## src/rtl/clock_pkg.sv

```systemverilog
// Shared encodings for the clock-step controller: operating modes and FSM states.
package clock_pkg;

  localparam logic [1:0] MODE_HALT  = 2'b00;
  localparam logic [1:0] MODE_RUN   = 2'b01;
  localparam logic [1:0] MODE_STEP  = 2'b10;
  localparam logic [1:0] MODE_BURST = 2'b11;

  typedef enum logic [1:0] {
    IDLE  = 2'd0,
    RUN   = 2'd1,
    STEP  = 2'd2,
    BURST = 2'd3
  } state_e;

endpackage

```

## src/rtl/clock_div_channel.sv

```systemverilog
// One clock-enable channel: divides the master advance enable by (div+1).
// The divisor is latched only at wrap so a period in flight always completes.
module clock_div_channel
  import clock_pkg::*;
#(
  parameter int DIV_W = 8
) (
  input  logic             clk,
  input  logic             reset,
  input  logic             advance,
  input  logic [DIV_W-1:0] div,
  output logic             ce
);

  logic [DIV_W-1:0] cnt_q, cnt_d;
  logic [DIV_W-1:0] div_lat_q, div_lat_d;

  assign ce = advance && (cnt_q == div_lat_q);

  always_comb begin
    cnt_d     = cnt_q;
    div_lat_d = div_lat_q;
    if (ce) begin
      cnt_d     = '0;
      div_lat_d = div;
    end else if (advance) begin
      cnt_d = cnt_q + DIV_W'(1);
    end
  end

  always_ff @(posedge clk) begin
    if (reset) begin
      cnt_q     <= '0;
      div_lat_q <= '0;
    end else begin
      cnt_q     <= cnt_d;
      div_lat_q <= div_lat_d;
    end
  end

endmodule

```

## src/rtl/clock_step_ctrl.sv

```systemverilog
// Clock-step controller: HALT/RUN/STEP/BURST master enable, per-channel divided
// enables and a running count of advance cycles.
module clock_step_ctrl
  import clock_pkg::*;
#(
  parameter int NUM_CH  = 2,
  parameter int DIV_W   = 8,
  parameter int BURST_W = 8,
  parameter int CNT_W   = 32
) (
  input  logic                    clk,
  input  logic                    reset,
  input  logic [1:0]              mode,
  input  logic                    step_req,
  input  logic [BURST_W-1:0]      burst_len,
  input  logic [NUM_CH*DIV_W-1:0] div_i,
  output logic                    advance,
  output logic [NUM_CH-1:0]       ce_o,
  output logic                    busy,
  output logic [CNT_W-1:0]        cyc_cnt
);

  state_e             state_q, state_d;
  logic               step_prev_q, step_prev_d;
  logic [BURST_W-1:0] remaining_q, remaining_d;
  logic [CNT_W-1:0]   cyc_cnt_q, cyc_cnt_d;
  logic               trig;

  assign trig        = step_req && !step_prev_q;
  assign step_prev_d = step_req;

  always_ff @(posedge clk) begin
    if (reset) begin
      state_q     <= IDLE;
      step_prev_q <= 1'b0;
      remaining_q <= '0;
      cyc_cnt_q   <= '0;
    end else begin
      state_q     <= state_d;
      step_prev_q <= step_prev_d;
      remaining_q <= remaining_d;
      cyc_cnt_q   <= cyc_cnt_d;
    end
  end

  always_comb begin
    state_d     = state_q;
    remaining_d = remaining_q;
    unique case (state_q)
      IDLE: begin
        if (mode == MODE_RUN) begin
          state_d = RUN;
        end else if (mode == MODE_STEP && trig) begin
          state_d = STEP;
        end else if (mode == MODE_BURST && trig && burst_len != '0) begin
          state_d     = BURST;
          remaining_d = burst_len;
        end
      end
      RUN:  if (mode != MODE_RUN) state_d = IDLE;
      STEP: state_d = IDLE;
      // Only HALT may cut a burst short; other mode changes wait for it to finish.
      BURST: begin
        if (remaining_q == BURST_W'(1) || mode == MODE_HALT) begin
          state_d     = IDLE;
          remaining_d = '0;
        end else begin
          remaining_d = remaining_q - BURST_W'(1);
        end
      end
      default: state_d = IDLE;
    endcase
  end

  always_comb begin
    advance   = (state_q != IDLE);
    busy      = (state_q == STEP) || (state_q == BURST);
    cyc_cnt_d = cyc_cnt_q + CNT_W'(advance);
  end

  assign cyc_cnt = cyc_cnt_q;

  for (genvar g = 0; g < NUM_CH; g++) begin : g_ch
    clock_div_channel #(.DIV_W(DIV_W)) u_ch (
      .clk     (clk),
      .reset   (reset),
      .advance (advance),
      .div     (div_i[g*DIV_W +: DIV_W]),
      .ce      (ce_o[g])
    );
  end

endmodule

```

## config.mk

```make
export PLATFORM = asap7
export DESIGN_NAME = clock_step_ctrl
export DESIGN_NICKNAME = d
export VERILOG_FILES = /design/src/rtl/clock_pkg.sv /design/src/rtl/clock_div_channel.sv /design/src/rtl/clock_step_ctrl.sv
export SDC_FILE = /design/constraint.sdc
export NUM_CORES = 1
export LEC_CHECK = 0
export ABC_AREA = 0
export BUFFER_PORTS_ARGS = -buffer_cell BUFx4_ASAP7_75t_R
export CAP_MARGIN = 20
export CORE_UTILIZATION = 57
export CORNER = TC
export CTS_CLUSTER_DIAMETER = 20
export CTS_CLUSTER_SIZE = 12
export DETAILED_ROUTE_END_ITERATION = 7
export GPL_TIMING_DRIVEN = 0
export MAX_ROUTING_LAYER = M5
export PLACE_DENSITY = 0.88
export SLEW_MARGIN = 20
export SYNTH_ARGS = -nofsm -noshare
export SYNTH_HDL_FRONTEND = slang
export SYNTH_SLANG_ARGS = --single-unit
```

## constraint.sdc

```tcl
# times in ps, capacitances in fF
create_clock -name clk -period 350 [get_ports clk]
set_input_delay 70 -clock clk [delete_from_list [all_inputs] [get_ports clk]]
set_output_delay 70 -clock clk [all_outputs]
set_load 1 [all_outputs]
```

==> results of run 1 <==
==> layout make-up <==
class                      instances  area [sq um]
multi-input combinational        255          27.4
fill                             458          26.3
sequential                        75          21.9
timing repair buffer              85          8.46
tap                               70          2.04
inverter                          41          1.82
clock buffer                      14          1.24
buffer                            15          1.18
clock inverter                     1        0.0729
==> worst min path at each step <==
| stage | start | cells past startpoint | endpoint |
|---|---|---|---|
| after floorplan | cyc_cnt[11]$_SDFF_PP0_ | 1 | cyc_cnt[11]$_SDFF_PP0_ |
| after global placement | cyc_cnt[11]$_SDFF_PP0_ | 1 | cyc_cnt[11]$_SDFF_PP0_ |
| after detailed placement | cyc_cnt[11]$_SDFF_PP0_ | 1 | cyc_cnt[11]$_SDFF_PP0_ |
| after CTS | step_req | 2 | step_prev_q$_SDFF_PP0_ |
| after global routing | step_req | 2 | step_prev_q$_SDFF_PP0_ |
| final | step_req | 2 | step_prev_q$_SDFF_PP0_ |
==> cell usage after synthesis, drive strengths merged <==
cell | instances | area (sq um)
NOR2 | 9 | 0.787
OR2 | 12 | 1.05
OR4 | 20 | 2.07
AND2 | 14 | 1.22
NAND2 | 32 | 2.80
AO32 | 11 | 1.28
DFFHQN | 75 | 21.9
AND4 | 3 | 0.306
OR3 | 16 | 1.41
AO22 | 2 | 0.262
AND3 | 28 | 2.45
AOI211 | 3 | 0.525
XOR2 | 20 | 3.21
BUF | 21 | 1.62
OA21 | 2 | 0.204
AO211 | 1 | 0.233
AO21 | 12 | 1.05
OAI21 | 23 | 2.68
INV | 41 | 1.79
OR5 | 5 | 0.583
AOI21 | 7 | 0.816
XNOR2 | 7 | 1.12
OA211 | 27 | 3.15
AO221 | 1 | 0.146
==> through the flow <==
step                utilization (%)  hold WS, ps  total power, mW  setup WS, ps  std cells
floorplan                         -         54.4            0.516          9.76        392
global placement               67.8         56.3            0.549         -27.0        526
CTS                            70.9         28.9            0.697          1.17        555
global route                   70.9         26.5            0.713         -2.43        556
finish                         70.9         29.5            0.693          7.39        556
detailed placement             67.8         59.0            0.552         -29.6        526
==> routing by layer <==
layer  share of wire [%]  GRT usage, %
M2                    38          20.5
M3                    50          18.5
M4                   8.0          2.04
M5                   4.0          3.12
M6                     0             -
M7                     0             -
==> worst max-delay path, delay by kind of cell, from the launching register on <==
kind	cells	cell delay [ps]
simple gates	2	85
buf+inv	2	28
flops	1	63
xor+xnor	1	32
==> state kept, by name (all words and copies together), names as in the netlist <==
name,flops
cyc_cnt,32
g_ch.u_ch.cnt_q,16
g_ch.u_ch.div_lat_q,16
remaining_q,8
state_q,2
step_prev_q,1
==> cell families after synthesis <==
| logic type | after synthesis | share of synthesized area [%] |
|---|---|---|
| buffers and inverters | 62 | 6.48 |
| and+or+nand+nor | 139 | 24.1 |
| xor gates and xnor gates | 27 | 8.22 |
| AOI/OAI and AO/OA | 89 | 19.7 |
| DFF | 75 | 41.5 |
==> what timing repair did <==
| item | 4_1_cts | 5_1_grt |
|---|---|---|
| gates cloned | 0 | 0 |
| pin swaps | 7 | 6 |
| resized for setup | 14 | 0 |
| setup buffers | 18 | 3 |
| setup endpoints to repair | 3 | 2 |
==> power groups by stage <==
| stage | Combinational (mW) | Clock [mW] | Sequential, mW |
|---|---|---|---|
| CTS | 0.228 | 0.138 | 0.331 |
| finish | 0.223 | 0.139 | 0.331 |
| floorplan | 0.171 | 0 | 0.344 |
| detailed placement | 0.205 | 0 | 0.347 |
| global placement | 0.202 | 0 | 0.347 |
| global route | 0.234 | 0.146 | 0.332 |
==> flow_summary.html, run 1 <==
<table>
<tr><th>Metric</th><th>Value</th></tr>
<tr><th colspan="2">Status</th></tr>
<tr><td>Status</td><td>completed</td></tr>
<tr><th colspan="2">Pwr</th></tr>
<tr><td>Net switching share of the total power</td><td>around 28%</td></tr>
<tr><td>Portion of total power attributed to the clock network</td><td>between 20% and 30%</td></tr>
<tr><td>Power Dens Cells</td><td>10800 mW/mm^2</td></tr>
<tr><td>Leak Pwr</td><td>around 65 nW</td></tr>
<tr><td>Peak supply drop</td><td>~3400 uV</td></tr>
<tr><td>Switching power summed over all nets</td><td>between 150 and 200 uW</td></tr>
<tr><td>Comb pwr share</td><td>about a third</td></tr>
<tr><td>Internal</td><td>about 500 uW</td></tr>
<tr><td>Share of total power in sequential cells</td><td>around 48%</td></tr>
<tr><th colspan="2">CTS</th></tr>
<tr><td>Max H-tree Level</td><td>3</td></tr>
<tr><td>TritonCTS Sinks</td><td>75</td></tr>
<tr><td>CTS buffer count</td><td>9</td></tr>
<tr><td>Clock tree from TritonCTS</td><td>built</td></tr>
<tr><td>Clock latency on the worst-skew pair</td><td>~66 ps</td></tr>
<tr><td>Post-CTS Hold Fix Bufs</td><td>0</td></tr>
<tr><td>Post-CTS clock slew at the launch and capture registers of the worst setup and hold paths</td><td>36 ps</td></tr>
<tr><td>Clock root buffer</td><td>BUFx2_ASAP7_75t_R</td></tr>
<tr><td>Clock buffer depth</td><td>2</td></tr>
<tr><th colspan="2">Yosys</th></tr>
<tr><td>Synth warn</td><td>1</td></tr>
<tr><td>Syn nets</td><td>around 420</td></tr>
<tr><td>Fraction of the yosys area taken by sequential cells</td><td>41.5%</td></tr>
<tr><td>Mean Syn Cell Area</td><td>0.134 sq um</td></tr>
<tr><td>Number of distinct standard cells referenced by the synthesized netlist</td><td>28</td></tr>
<tr><td>Synthesized flop and latch total</td><td>75</td></tr>
<tr><td>Cell area after technology mapping</td><td>52.6 sq um</td></tr>
<tr><td>Count of mapped cells out of synthesis</td><td>392</td></tr>
<tr><th colspan="2">Final layout</th></tr>
<tr><td>Fraction of layout instances using a drive strength above 1</td><td>a little over two fifths</td></tr>
<tr><td>Area delta synth-&gt;final</td><td>21.7%</td></tr>
<tr><td>Final design instance area without fill</td><td>64.0 sq um</td></tr>
<tr><td>Most used cells in the layout excluding fill and tap cells</td><td>DFFHQNx1_ASAP7_75t_R, BUFx4_ASAP7_75t_R, INVx1_ASAP7_75t_R</td></tr>
<tr><td>Leading cell type in the layout, fill and taps excluded</td><td>DFFHQNx1_ASAP7_75t_R</td></tr>
<tr><td>Number of diodes</td><td>0</td></tr>
<tr><td>Fin nets</td><td>approximately 500</td></tr>
<tr><th colspan="2">Setup path</th></tr>
<tr><td>Required time of the critical path</td><td>between 200 and 300 ps</td></tr>
<tr><td>Critical Path Source Type</td><td>flip-flop</td></tr>
<tr><td>Crit Path Max Fanout</td><td>2</td></tr>
<tr><td>Crit-path max cell delay</td><td>about 63 ps</td></tr>
<tr><td>Worst setup EP type</td><td>output port</td></tr>
<tr><td>Last element of the critical path</td><td>ce_o[1]</td></tr>
<tr><td>Most common cell type on the critical path</td><td>OR4x1_ASAP7_75t_R</td></tr>
<tr><td>Flop-to-flop setup slack</td><td>slightly above 30 ps</td></tr>
<tr><td>Count of cells along the worst register-to-register path</td><td>6</td></tr>
<tr><td>Critical register-to-register path startpoint</td><td>cyc_cnt[9]$_SDFF_PP0_</td></tr>
<tr><td>Worst path slowest cell</td><td>DFFHQNx1_ASAP7_75t_R</td></tr>
<tr><td>RR Endpoint</td><td>cyc_cnt[31]$_SDFF_PP0_</td></tr>
<tr><td>First element of the critical path</td><td>g_ch[1].u_ch.div_lat_q[5]$_SDFFE_PP0P_</td></tr>
<tr><td>Startpoint-to-endpoint class of the critical path</td><td>flip-flop to output port</td></tr>
<tr><td>Critical path data arrival time</td><td>about 270 ps</td></tr>
<tr><td>Worst-path cell chain</td><td>XOR2x2 &gt; OR4x1 &gt; OR4x1 &gt; INVx2 &gt; BUFx6f</td></tr>
<tr><th colspan="2">GRT</th></tr>
<tr><td>Total overflow reported by the global router</td><td>0</td></tr>
<tr><td>Maximum number of pins on one net before global-route repair</td><td>19</td></tr>
<tr><td>Overall global routing resource usage</td><td>about an eighth</td></tr>
<tr><td>First-pass GRT wire length</td><td>approximately 1700 um</td></tr>
<tr><td>Vias in the first global route</td><td>between 3k and 4k</td></tr>
<tr><th colspan="2">Detailed routing</th></tr>
<tr><td>Number of nets with antenna violations after detailed routing</td><td>0</td></tr>
<tr><td>1st-pass router iterations</td><td>4</td></tr>
<tr><td>Vias</td><td>3841</td></tr>
<tr><td>Detailed router's first-iteration violation count</td><td>between 100 and 150</td></tr>
<tr><td>DRC errors left</td><td>0</td></tr>
<tr><td>Post-DR wirelength/cell</td><td>1.73 um</td></tr>
<tr><td>M3 WL</td><td>roughly 480 um</td></tr>
<tr><td>Mean number of vias per cell</td><td>just under 7</td></tr>
<tr><td>M2 Wirelength</td><td>368 um</td></tr>
<tr><td>Final WL</td><td>slightly below 1000 um</td></tr>
<tr><td>Routed length on M4</td><td>just under 80 um</td></tr>
<tr><th colspan="2">Die</th></tr>
<tr><td>Std-Cell Rows</td><td>35</td></tr>
<tr><td>Die boundary height</td><td>about 12 um</td></tr>
<tr><td>Core box area</td><td>~90 sq um</td></tr>
<tr><td>Horizontal extent of the die</td><td>between 10 and 15 um</td></tr>
<tr><td>Die footprint</td><td>~130 sq um</td></tr>
<tr><td>Starting utilization of the core area</td><td>between 50 and 60%</td></tr>
<tr><td>Total I/O pin count</td><td>65</td></tr>
<tr><th colspan="2">Timing</th></tr>
<tr><td>Maximum clock rate</td><td>2.92 GHz</td></tr>
<tr><td>Count of final max-slew check failures</td><td>0</td></tr>
<tr><td>Maximum clock skew at final layout</td><td>between 6 and 7 ps</td></tr>
<tr><td>RSZ-0062 raised after global routing</td><td>yes</td></tr>
<tr><td>Ratio of final minimum period to clock period</td><td>a little over nine tenths</td></tr>
<tr><td>Final Hold Fails</td><td>0</td></tr>
<tr><td>Total of endpoints with negative setup slack in the final report</td><td>0</td></tr>
<tr><td>Aggregate negative setup slack</td><td>0 ps</td></tr>
<tr><td>Minimum clock period</td><td>approximately 340 ps</td></tr>
<tr><td>Relative slew slack</td><td>about four fifths</td></tr>
<tr><td>Transition time at the pin with the least slew margin</td><td>between 60 and 70 ps</td></tr>
<tr><th colspan="2">Placed design</th></tr>
<tr><td>Port-buffer cells</td><td>64</td></tr>
<tr><td>GPL Wtd Cong</td><td>approximately 0.56</td></tr>
<tr><td>Placed Area</td><td>roughly 61 sq um</td></tr>
<tr><td>Post-detailed-placement half-perimeter wirelength</td><td>between 700 and 800 um</td></tr>
<tr><th colspan="2">Hold path</th></tr>
<tr><td>Worst Hold Class</td><td>input pin to flip-flop</td></tr>
<tr><th colspan="2">Flow run</th></tr>
<tr><td>Count of max-cap constraint violations</td><td>0</td></tr>
</table>
No activity file was read; power rests on OpenSTA's default activity.
==> run 2, diff against run 1 <==
--- a/config.mk
+++ b/config.mk
@@ -8,15 +8,17 @@
 export ABC_AREA = 0
 export BUFFER_PORTS_ARGS = -buffer_cell BUFx4_ASAP7_75t_R
 export CAP_MARGIN = 20
-export CORE_UTILIZATION = 57
+export CORE_UTILIZATION = 62
 export CORNER = TC
 export CTS_CLUSTER_DIAMETER = 20
 export CTS_CLUSTER_SIZE = 12
 export DETAILED_ROUTE_END_ITERATION = 7
 export GPL_TIMING_DRIVEN = 0
 export MAX_ROUTING_LAYER = M5
-export PLACE_DENSITY = 0.88
+export PLACE_DENSITY = 0.94
 export SLEW_MARGIN = 20
 export SYNTH_ARGS = -nofsm -noshare
 export SYNTH_HDL_FRONTEND = slang
+export SYNTH_HIERARCHICAL = 1
+export SYNTH_MINIMUM_KEEP_SIZE = 0
 export SYNTH_SLANG_ARGS = --single-unit
==> constraint.sdc (replaced) <==
# times in ps, capacitances in fF
create_clock -name clk -period 400 [get_ports clk]
set_input_delay 80 -clock clk [delete_from_list [all_inputs] [get_ports clk]]
set_output_delay 80 -clock clk [all_outputs]
set_load 1 [all_outputs]
==> flow_summary.html, run 2 <==
<table>
<tr><th>Metric</th><th>Value</th></tr>
<tr><th colspan="2">Status</th></tr>
<tr><td>Status</td><td>completed</td></tr>
<tr><th colspan="2">Die</th></tr>
<tr><td>Core box area</td><td>approximately 86 sq um</td></tr>
<tr><td>Std-Cell Rows</td><td>34</td></tr>
<tr><td>Total I/O pin count</td><td>65</td></tr>
<tr><td>Die boundary height</td><td>~11 um</td></tr>
<tr><td>Horizontal extent of the die</td><td>around 11 um</td></tr>
<tr><td>Die footprint</td><td>roughly 130 sq um</td></tr>
<tr><td>Starting utilization of the core area</td><td>between 60% and 70%</td></tr>
<tr><th colspan="2">Pwr</th></tr>
<tr><td>Overall power after layout</td><td>773 uW</td></tr>
<tr><td>Peak supply drop</td><td>~5700 uV</td></tr>
<tr><td>Power Dens Cells</td><td>11200 mW/mm^2</td></tr>
<tr><td>Leak Pwr</td><td>roughly 70 nW</td></tr>
<tr><th colspan="2">GRT</th></tr>
<tr><td>Maximum number of pins on one net before global-route repair</td><td>14</td></tr>
<tr><td>Total overflow reported by the global router</td><td>0</td></tr>
<tr><td>Overall global routing resource usage</td><td>a little over an eighth</td></tr>
<tr><td>Vias in the first global route</td><td>3992</td></tr>
<tr><td>First-pass GRT wire length</td><td>approximately 1800 um</td></tr>
<tr><th colspan="2">CTS</th></tr>
<tr><td>Clock root buffer</td><td>BUFx2_ASAP7_75t_R</td></tr>
<tr><td>Clock tree from TritonCTS</td><td>built</td></tr>
<tr><td>Clock latency on the worst-skew pair</td><td>~66 ps</td></tr>
<tr><td>Post-CTS Hold Fix Bufs</td><td>0</td></tr>
<tr><td>Post-CTS clock slew at the launch and capture registers of the worst setup and hold paths</td><td>between 30 and 40 ps</td></tr>
<tr><td>TritonCTS Sinks</td><td>75</td></tr>
<tr><td>CTS buffer count</td><td>9</td></tr>
<tr><td>Max H-tree Level</td><td>3</td></tr>
<tr><td>Clock buffer depth</td><td>2</td></tr>
<tr><th colspan="2">Timing</th></tr>
<tr><td>Total of endpoints with negative setup slack in the final report</td><td>0</td></tr>
<tr><td>Maximum clock rate</td><td>between 2 and 3 GHz</td></tr>
<tr><td>Aggregate negative setup slack</td><td>0 ps</td></tr>
<tr><td>Worst-case hold slack</td><td>between 30 and 40 ps</td></tr>
<tr><td>Relative slew slack</td><td>between 70% and 80%</td></tr>
<tr><td>Ratio of final minimum period to clock period</td><td>between 90 and 100%</td></tr>
<tr><td>Maximum clock skew at final layout</td><td>between 6 and 7 ps</td></tr>
<tr><td>Final Hold Fails</td><td>0</td></tr>
<tr><td>Minimum clock period</td><td>between 300 and 400 ps</td></tr>
<tr><td>Count of final max-slew check failures</td><td>0</td></tr>
<tr><td>Transition time at the pin with the least slew margin</td><td>between 80 and 90 ps</td></tr>
<tr><th colspan="2">Placed design</th></tr>
<tr><td>Port-buffer cells</td><td>64</td></tr>
<tr><td>Post-detailed-placement half-perimeter wirelength</td><td>between 700 and 800 um</td></tr>
<tr><td>GPL Wtd Cong</td><td>just under 0.6</td></tr>
<tr><td>Placed Area</td><td>about 64 sq um</td></tr>
<tr><th colspan="2">Yosys</th></tr>
<tr><td>Syn nets</td><td>roughly 430</td></tr>
<tr><td>Number of distinct standard cells referenced by the synthesized netlist</td><td>33</td></tr>
<tr><td>Top cell type by total area after synthesis</td><td>DFFHQNx1_ASAP7_75t_R</td></tr>
<tr><td>Synthesized flop and latch total</td><td>75</td></tr>
<tr><td>Dominant synthesized flop cell</td><td>DFFHQNx1_ASAP7_75t_R</td></tr>
<tr><td>Synth area leaders</td><td>DFFHQNx1_ASAP7_75t_R, AOI221x1_ASAP7_75t_R, OAI21x1_ASAP7_75t_R</td></tr>
<tr><td>Fraction of synthesis flops using an asynchronous set or reset pin</td><td>0%</td></tr>
<tr><td>Count of mapped cells out of synthesis</td><td>between 400 and 500</td></tr>
<tr><td>Synth warn</td><td>34</td></tr>
<tr><td>Top cell types by occurrence after synthesis</td><td>DFFHQNx1_ASAP7_75t_R, INVx1_ASAP7_75t_R, AND3x1_ASAP7_75t_R</td></tr>
<tr><td>Top-count cell post-synth</td><td>DFFHQNx1_ASAP7_75t_R</td></tr>
<tr><td>Mean Syn Cell Area</td><td>~0.14 sq um</td></tr>
<tr><td>Cell area after technology mapping</td><td>around 56 sq um</td></tr>
<tr><td>Share of the synthesized area in the top cell type</td><td>between 30% and 40%</td></tr>
<tr><td>Fraction of the yosys area taken by sequential cells</td><td>about two fifths</td></tr>
<tr><th colspan="2">Final layout</th></tr>
<tr><td>Fraction of layout instances using a drive strength above 1</td><td>a little under two fifths</td></tr>
<tr><td>Utilization after layout</td><td>around 80%</td></tr>
<tr><td>Leading cell type in the layout, fill and taps excluded</td><td>DFFHQNx1_ASAP7_75t_R</td></tr>
<tr><td>Final design instance area without fill</td><td>roughly 69 sq um</td></tr>
<tr><td>Most used cells in the layout excluding fill and tap cells</td><td>DFFHQNx1_ASAP7_75t_R, BUFx4_ASAP7_75t_R, INVx1_ASAP7_75t_R</td></tr>
<tr><td>Area delta synth-&gt;final</td><td>24.2%</td></tr>
<tr><td>Flip-flop count of the largest register after layout</td><td>32</td></tr>
<tr><td>Number of diodes</td><td>0</td></tr>
<tr><td>Fin nets</td><td>about 530</td></tr>
<tr><th colspan="2">Hold path</th></tr>
<tr><td>Start point of the worst min-delay path</td><td>step_req</td></tr>
<tr><td>Number of stages on the worst hold path</td><td>2</td></tr>
<tr><td>Worst Hold Class</td><td>input pin to flip-flop</td></tr>
<tr><td>Hold Crit Endpoint</td><td>step_prev_q$_SDFF_PP0_</td></tr>
<tr><th colspan="2">Setup path</th></tr>
<tr><td>Worst path slowest cell</td><td>DFFHQNx2_ASAP7_75t_R</td></tr>
<tr><td>Startpoint-to-endpoint class of the critical path</td><td>flip-flop to output port</td></tr>
<tr><td>Crit Path Max Fanout</td><td>4</td></tr>
<tr><td>Critical register-to-register path startpoint</td><td>cyc_cnt[12]$_SDFF_PP0_</td></tr>
<tr><td>Crit-path max cell delay</td><td>around 72 ps</td></tr>
<tr><td>Required time of the critical path</td><td>about 320 ps</td></tr>
<tr><td>Worst setup EP type</td><td>output port</td></tr>
<tr><td>Worst-path cell chain</td><td>NAND2x2 &gt; INVx2 &gt; AO221x1 &gt; OR4x1 &gt; BUFx6f &gt; INVx1 &gt; BUFx4</td></tr>
<tr><td>Flop-to-flop setup slack</td><td>69 ps</td></tr>
<tr><td>Critical Path Source Type</td><td>flip-flop</td></tr>
<tr><td>Stages on worst setup path</td><td>7</td></tr>
<tr><td>Number of buffer and inverter stages on the critical path</td><td>4</td></tr>
<tr><td>Kind of cell with the highest combined delay on the critical path</td><td>flip-flops</td></tr>
<tr><td>Count of cells along the worst register-to-register path</td><td>6</td></tr>
<tr><td>Critical path data arrival time</td><td>a little over 300 ps</td></tr>
<tr><td>RR Endpoint</td><td>cyc_cnt[27]$_SDFF_PP0_</td></tr>
<tr><th colspan="2">Detailed routing</th></tr>
<tr><td>Post-DR wirelength/cell</td><td>1.85 um</td></tr>
<tr><td>1st-pass router iterations</td><td>3</td></tr>
<tr><td>DRC errors left</td><td>0</td></tr>
<tr><td>Number of nets with antenna violations after detailed routing</td><td>0</td></tr>
<tr><td>Mean number of vias per cell</td><td>about 7</td></tr>
<tr><td>Detailed router's first-iteration violation count</td><td>between 90 and 100</td></tr>
<tr><td>Final WL</td><td>around 1100 um</td></tr>
<tr><td>Vias</td><td>about 4.1k</td></tr>
<tr><th colspan="2">Flow run</th></tr>
<tr><td>Count of max-cap constraint violations</td><td>0</td></tr>
</table>
[run 2: area by class of cell]
class,count,area [sq um]
multi-input combinational,258,29.2
sequential,75,21.9
fill,378,17.2
clock buffer,16,3.02
buffer,17,1.62
tap,68,1.98
inverter,51,2.29
timing repair buffer,92,9.00
[run 2: worst register-to-register path, stage delays in order (launching register included)]
cell and delay, ps:
DFFHQNx1_ASAP7_75t_R 77, OR4x1_ASAP7_75t_R 46, OR5x1_ASAP7_75t_R 59, OR4x1_ASAP7_75t_R 45, BUFx6f_ASAP7_75t_R 23, OR4x1_ASAP7_75t_R 44, OA211x2_ASAP7_75t_R 39
[run 2: routing by layer]
layer	part of all wire, %	vias up	GRT usage, %	wire, um
M4	7.3	45	3.19	78
M6	0	0	-	0
M7	0	-	-	0
M5	3.0	0	2.49	32
M1	-	1626	-	-
M2	36	2154	20.9	386
M3	53	227	22.3	570
[run 2: repair_timing]
item | CTS | global route
pin swaps | 2 | 5
endpoints found under the setup margin | 2 | 2
gates resized for setup | 5 | 4
setup buffers | 20 | 8
[run 2: cells by family after synthesis]
kind of cell / Yosys count / synth area share (%)
AOI/OAI and AO/OA: 88 / 20.9
xor gates and xnor gates: 25 / 7.21
buffers and inverters: 72 / 8.13
DFF: 75 / 39.3
and+or+nand+nor: 145 / 24.4
[run 2: through the flow]
stage,std cells,setup WS [ps]
after floorplan,405,40.9
after global placement,537,0.00547
after detailed placement,537,-3.89
after CTS,572,-1.41
after global routing,577,-0.872
final,577,14.2
[run 2: power breakdown]
group | internal (mW) | total, mW | leakage, nW | switching [mW]
clock network | 0.152 | 0.233 | 4.40 | 0.0810
logic | 0.128 | 0.251 | 47.6 | 0.122
registers | 0.264 | 0.289 | 16.6 | 0.0244
total | 0.545 | 0.773 | 68.6 | 0.227
[run 2: how the worst max path moves through the flow]
stage                                 start       to
finish              state_q[0]$_SDFFE_PP0P_  ce_o[1]
global route        state_q[0]$_SDFFE_PP0P_  ce_o[1]
CTS                 state_q[1]$_SDFFE_PP0P_  ce_o[0]
detailed placement  state_q[0]$_SDFFE_PP0P_  ce_o[0]
global placement    state_q[0]$_SDFFE_PP0P_  ce_o[1]
floorplan           state_q[0]$_SDFFE_PP0P_  ce_o[0]
==> run 3, diff against run 2 <==
--- a/config.mk
+++ b/config.mk
@@ -6,7 +6,7 @@
 export NUM_CORES = 1
 export LEC_CHECK = 0
 export ABC_AREA = 0
-export BUFFER_PORTS_ARGS = -buffer_cell BUFx4_ASAP7_75t_R
+export BUFFER_PORTS_ARGS = -buffer_cell BUFx2_ASAP7_75t_R
 export CAP_MARGIN = 20
 export CORE_UTILIZATION = 62
 export CORNER = TC
==> flow_summary.html, run 3 (same netlist as run 2, synthesis figures left out) <==
<table>
<tr><th>Metric</th><th>Value</th></tr>
<tr><th colspan="2">Setup path</th></tr>
<tr><td>Crit Path Max Fanout</td><td>11</td></tr>
<tr><td>Worst path slowest cell</td><td>DFFHQNx1_ASAP7_75t_R</td></tr>
<tr><td>Crit-path max cell delay</td><td>slightly below 70 ps</td></tr>
<tr><td>Number of buffer and inverter stages on the critical path</td><td>4</td></tr>
<tr><td>Worst-path cell chain</td><td>XOR2x2 &gt; OR3x1 &gt; BUFx6f &gt; OR4x1 &gt; BUFx6f &gt; INVx1 &gt; BUFx2</td></tr>
<tr><td>Startpoint-to-endpoint class of the critical path</td><td>flip-flop to output port</td></tr>
<tr><td>Required time of the critical path</td><td>around 320 ps</td></tr>
<tr><td>Most common cell type on the critical path</td><td>BUFx6f_ASAP7_75t_R</td></tr>
<tr><td>Critical Path Source Type</td><td>flip-flop</td></tr>
<tr><td>Count of cells along the worst register-to-register path</td><td>6</td></tr>
<tr><td>Worst setup EP type</td><td>output port</td></tr>
<tr><td>Stages on worst setup path</td><td>7</td></tr>
<tr><td>Critical path data arrival time</td><td>approximately 300 ps</td></tr>
<tr><td>Kind of cell with the highest combined delay on the critical path</td><td>buffers and inverters</td></tr>
<tr><th colspan="2">Final layout</th></tr>
<tr><td>Flip-flop count of the largest register after layout</td><td>32</td></tr>
<tr><td>Leading cell type in the layout, fill and taps excluded</td><td>BUFx2_ASAP7_75t_R</td></tr>
<tr><td>Number of diodes</td><td>0</td></tr>
<tr><td>Post-route insts no fill</td><td>~570</td></tr>
<tr><td>Most used cells in the layout excluding fill and tap cells</td><td>BUFx2_ASAP7_75t_R, DFFHQNx1_ASAP7_75t_R, INVx1_ASAP7_75t_R</td></tr>
<tr><td>Fraction of layout instances using a drive strength above 1</td><td>between 30% and 40%</td></tr>
<tr><td>Filler instances</td><td>417</td></tr>
<tr><td>Utilization after layout</td><td>between 70 and 80%</td></tr>
<tr><td>Area delta synth-&gt;final</td><td>18.2%</td></tr>
<tr><td>Fin nets</td><td>530</td></tr>
<tr><th colspan="2">Detailed routing</th></tr>
<tr><td>Vias</td><td>4093</td></tr>
<tr><td>Highest routed metal layer</td><td>M5</td></tr>
<tr><td>1st-pass router iterations</td><td>4</td></tr>
<tr><td>Number of nets with antenna violations after detailed routing</td><td>0</td></tr>
<tr><td>Mean number of vias per cell</td><td>7.13</td></tr>
<tr><td>Routed length on M4</td><td>71 um</td></tr>
<tr><td>M2 Wirelength</td><td>between 300 and 400 um</td></tr>
<tr><td>Final WL</td><td>between 1000 and 1500 um</td></tr>
<tr><td>M3 WL</td><td>542 um</td></tr>
<tr><td>Detailed router's first-iteration violation count</td><td>99</td></tr>
<tr><td>DRC errors left</td><td>0</td></tr>
<tr><td>Post-DR wirelength/cell</td><td>1.79 um</td></tr>
<tr><th colspan="2">CTS</th></tr>
<tr><td>Clock tree from TritonCTS</td><td>built</td></tr>
<tr><td>Clock root buffer</td><td>BUFx2_ASAP7_75t_R</td></tr>
<tr><td>Clock buffer depth</td><td>2</td></tr>
<tr><td>Post-CTS Hold Fix Bufs</td><td>0</td></tr>
<tr><td>Post-CTS clock slew at the launch and capture registers of the worst setup and hold paths</td><td>just over 40 ps</td></tr>
<tr><td>Clock latency on the worst-skew pair</td><td>66 ps</td></tr>
<tr><td>CTS buffer count</td><td>9</td></tr>
<tr><td>Max H-tree Level</td><td>3</td></tr>
<tr><td>TritonCTS Sinks</td><td>75</td></tr>
<tr><th colspan="2">Timing</th></tr>
<tr><td>Count of final max-slew check failures</td><td>0</td></tr>
<tr><td>Ratio of final minimum period to clock period</td><td>96.9%</td></tr>
<tr><td>Maximum clock rate</td><td>roughly 2.6 GHz</td></tr>
<tr><td>Relative slew slack</td><td>75.7%</td></tr>
<tr><td>RSZ-0062 raised after global routing</td><td>no</td></tr>
<tr><td>Final Hold Fails</td><td>0</td></tr>
<tr><td>Minimum clock period</td><td>slightly below 400 ps</td></tr>
<tr><td>Aggregate negative setup slack</td><td>0 ps</td></tr>
<tr><td>Maximum clock skew at final layout</td><td>around 7.4 ps</td></tr>
<tr><td>Transition time at the pin with the least slew margin</td><td>77.7 ps</td></tr>
<tr><td>Total of endpoints with negative setup slack in the final report</td><td>0</td></tr>
<tr><th colspan="2">Placed design</th></tr>
<tr><td>Inst Count DP</td><td>roughly 540</td></tr>
<tr><td>Post-detailed-placement half-perimeter wirelength</td><td>~750 um</td></tr>
<tr><td>GPL Wtd Cong</td><td>roughly 0.57</td></tr>
<tr><td>Port-buffer cells</td><td>64</td></tr>
<tr><th colspan="2">Die</th></tr>
<tr><td>Std-Cell Rows</td><td>34</td></tr>
<tr><td>Die footprint</td><td>between 100 and 150 sq um</td></tr>
<tr><td>Total I/O pin count</td><td>65</td></tr>
<tr><td>Die boundary height</td><td>~11 um</td></tr>
<tr><td>Horizontal extent of the die</td><td>11.5 um</td></tr>
<tr><td>Starting utilization of the core area</td><td>64.4%</td></tr>
<tr><td>Core box area</td><td>between 80 and 90 sq um</td></tr>
<tr><th colspan="2">Pwr</th></tr>
<tr><td>Power Dens Cells</td><td>~10000 mW/mm^2</td></tr>
<tr><td>Overall power after layout</td><td>666 uW</td></tr>
<tr><td>Peak supply drop</td><td>about 4800 uV</td></tr>
<tr><td>Leak Pwr</td><td>just over 60 nW</td></tr>
<tr><th colspan="2">Hold path</th></tr>
<tr><td>Worst Hold Class</td><td>input pin to flip-flop</td></tr>
<tr><td>Number of stages on the worst hold path</td><td>2</td></tr>
<tr><th colspan="2">Flow run</th></tr>
<tr><td>Count of max-cap constraint violations</td><td>0</td></tr>
<tr><th colspan="2">Status</th></tr>
<tr><td>Status</td><td>completed</td></tr>
<tr><th colspan="2">GRT</th></tr>
<tr><td>First-pass GRT wire length</td><td>~1700 um</td></tr>
<tr><td>Total overflow reported by the global router</td><td>0</td></tr>
<tr><td>Vias in the first global route</td><td>3871</td></tr>
<tr><td>Overall global routing resource usage</td><td>between 10% and 20%</td></tr>
<tr><td>Maximum number of pins on one net before global-route repair</td><td>15</td></tr>
</table>
-- run 3: cell count changes in the layout (fill, tap and decap cells not counted), sizes merged --
cell / change
BUF: -9
CKINVDC: +1
INV: +5
-- run 3: repair_timing --
action	CTS	global route
setup endpoints to repair	2	2
setup buffers	13	12
pin swaps	4	6
gates resized for setup	4	2
endpoints found under the hold margin	0	0
-- run 3: where the power goes --
| part | switching, mW | total [mW] | internal [mW] |
|---|---|---|---|
| registers | 0.0244 | 0.289 | 0.264 |
| clock network | 0.0868 | 0.142 | 0.0556 |
| logic | 0.117 | 0.234 | 0.117 |
-- run 3: path summary, 6_finish.rpt --
check,startpoint,end,slack [ps]
setup / recovery,g_ch[1].u_ch/div_lat_q[2]$_SDFFE_PP0P_,ce_o[1],13
hold / removal,step_req,step_prev_q$_SDFF_PP0_,31
setup reg to reg,cyc_cnt[12]$_SDFF_PP0_,cyc_cnt[27]$_SDFF_PP0_,69
hold reg to reg,cyc_cnt[28]$_SDFF_PP0_,cyc_cnt[28]$_SDFF_PP0_,57
-- run 3: final cells by class --
class	count	area (sq um)	share of cell area (%)
multi-input cells	258	29.2	44.5
well taps	68	1.98	3.02
inverters	51	2.27	3.46
clock inverters	6	0.744	1.13
plain buffers	17	1.62	2.46
flip-flops and latches	75	21.9	33.3
repair buffers	89	6.85	10.4
clock buffers	10	1.09	1.66
-- run 3: worst register-to-register path: cells and delay by family, from the launching register on --
family,cells,stage delay [ps]
AOI/OAI and AO/OA,1,39
buffers and inverters,1,23
DFF,1,77
and+or+nand+nor,4,195
-- run 3: layer usage --
| metal | up-vias | track usage (%) |
|---|---|---|
| M6 | 0 | - |
| M1 | 1620 | - |
| M2 | 2184 | 20.1 |
| M7 | - | - |
| M4 | 52 | 1.98 |
| M5 | 0 | 3.17 |
| M3 | 237 | 20.4 |
-- run 3: per-stage QoR --
step / hold slack (ps) / instance area, sq um / worst slack (ps)
4_1_cts: 29.0 / 65.0 / 1.22
2_1_floorplan: 54.2 / 55.6 / 40.9
3_3_place_gp: 56.2 / 62.2 / 9.13
6_report: 31.0 / 65.7 / 12.5
5_1_grt: 26.2 / 65.7 / 0.288
3_5_place_dp: 58.4 / 62.2 / 4.57
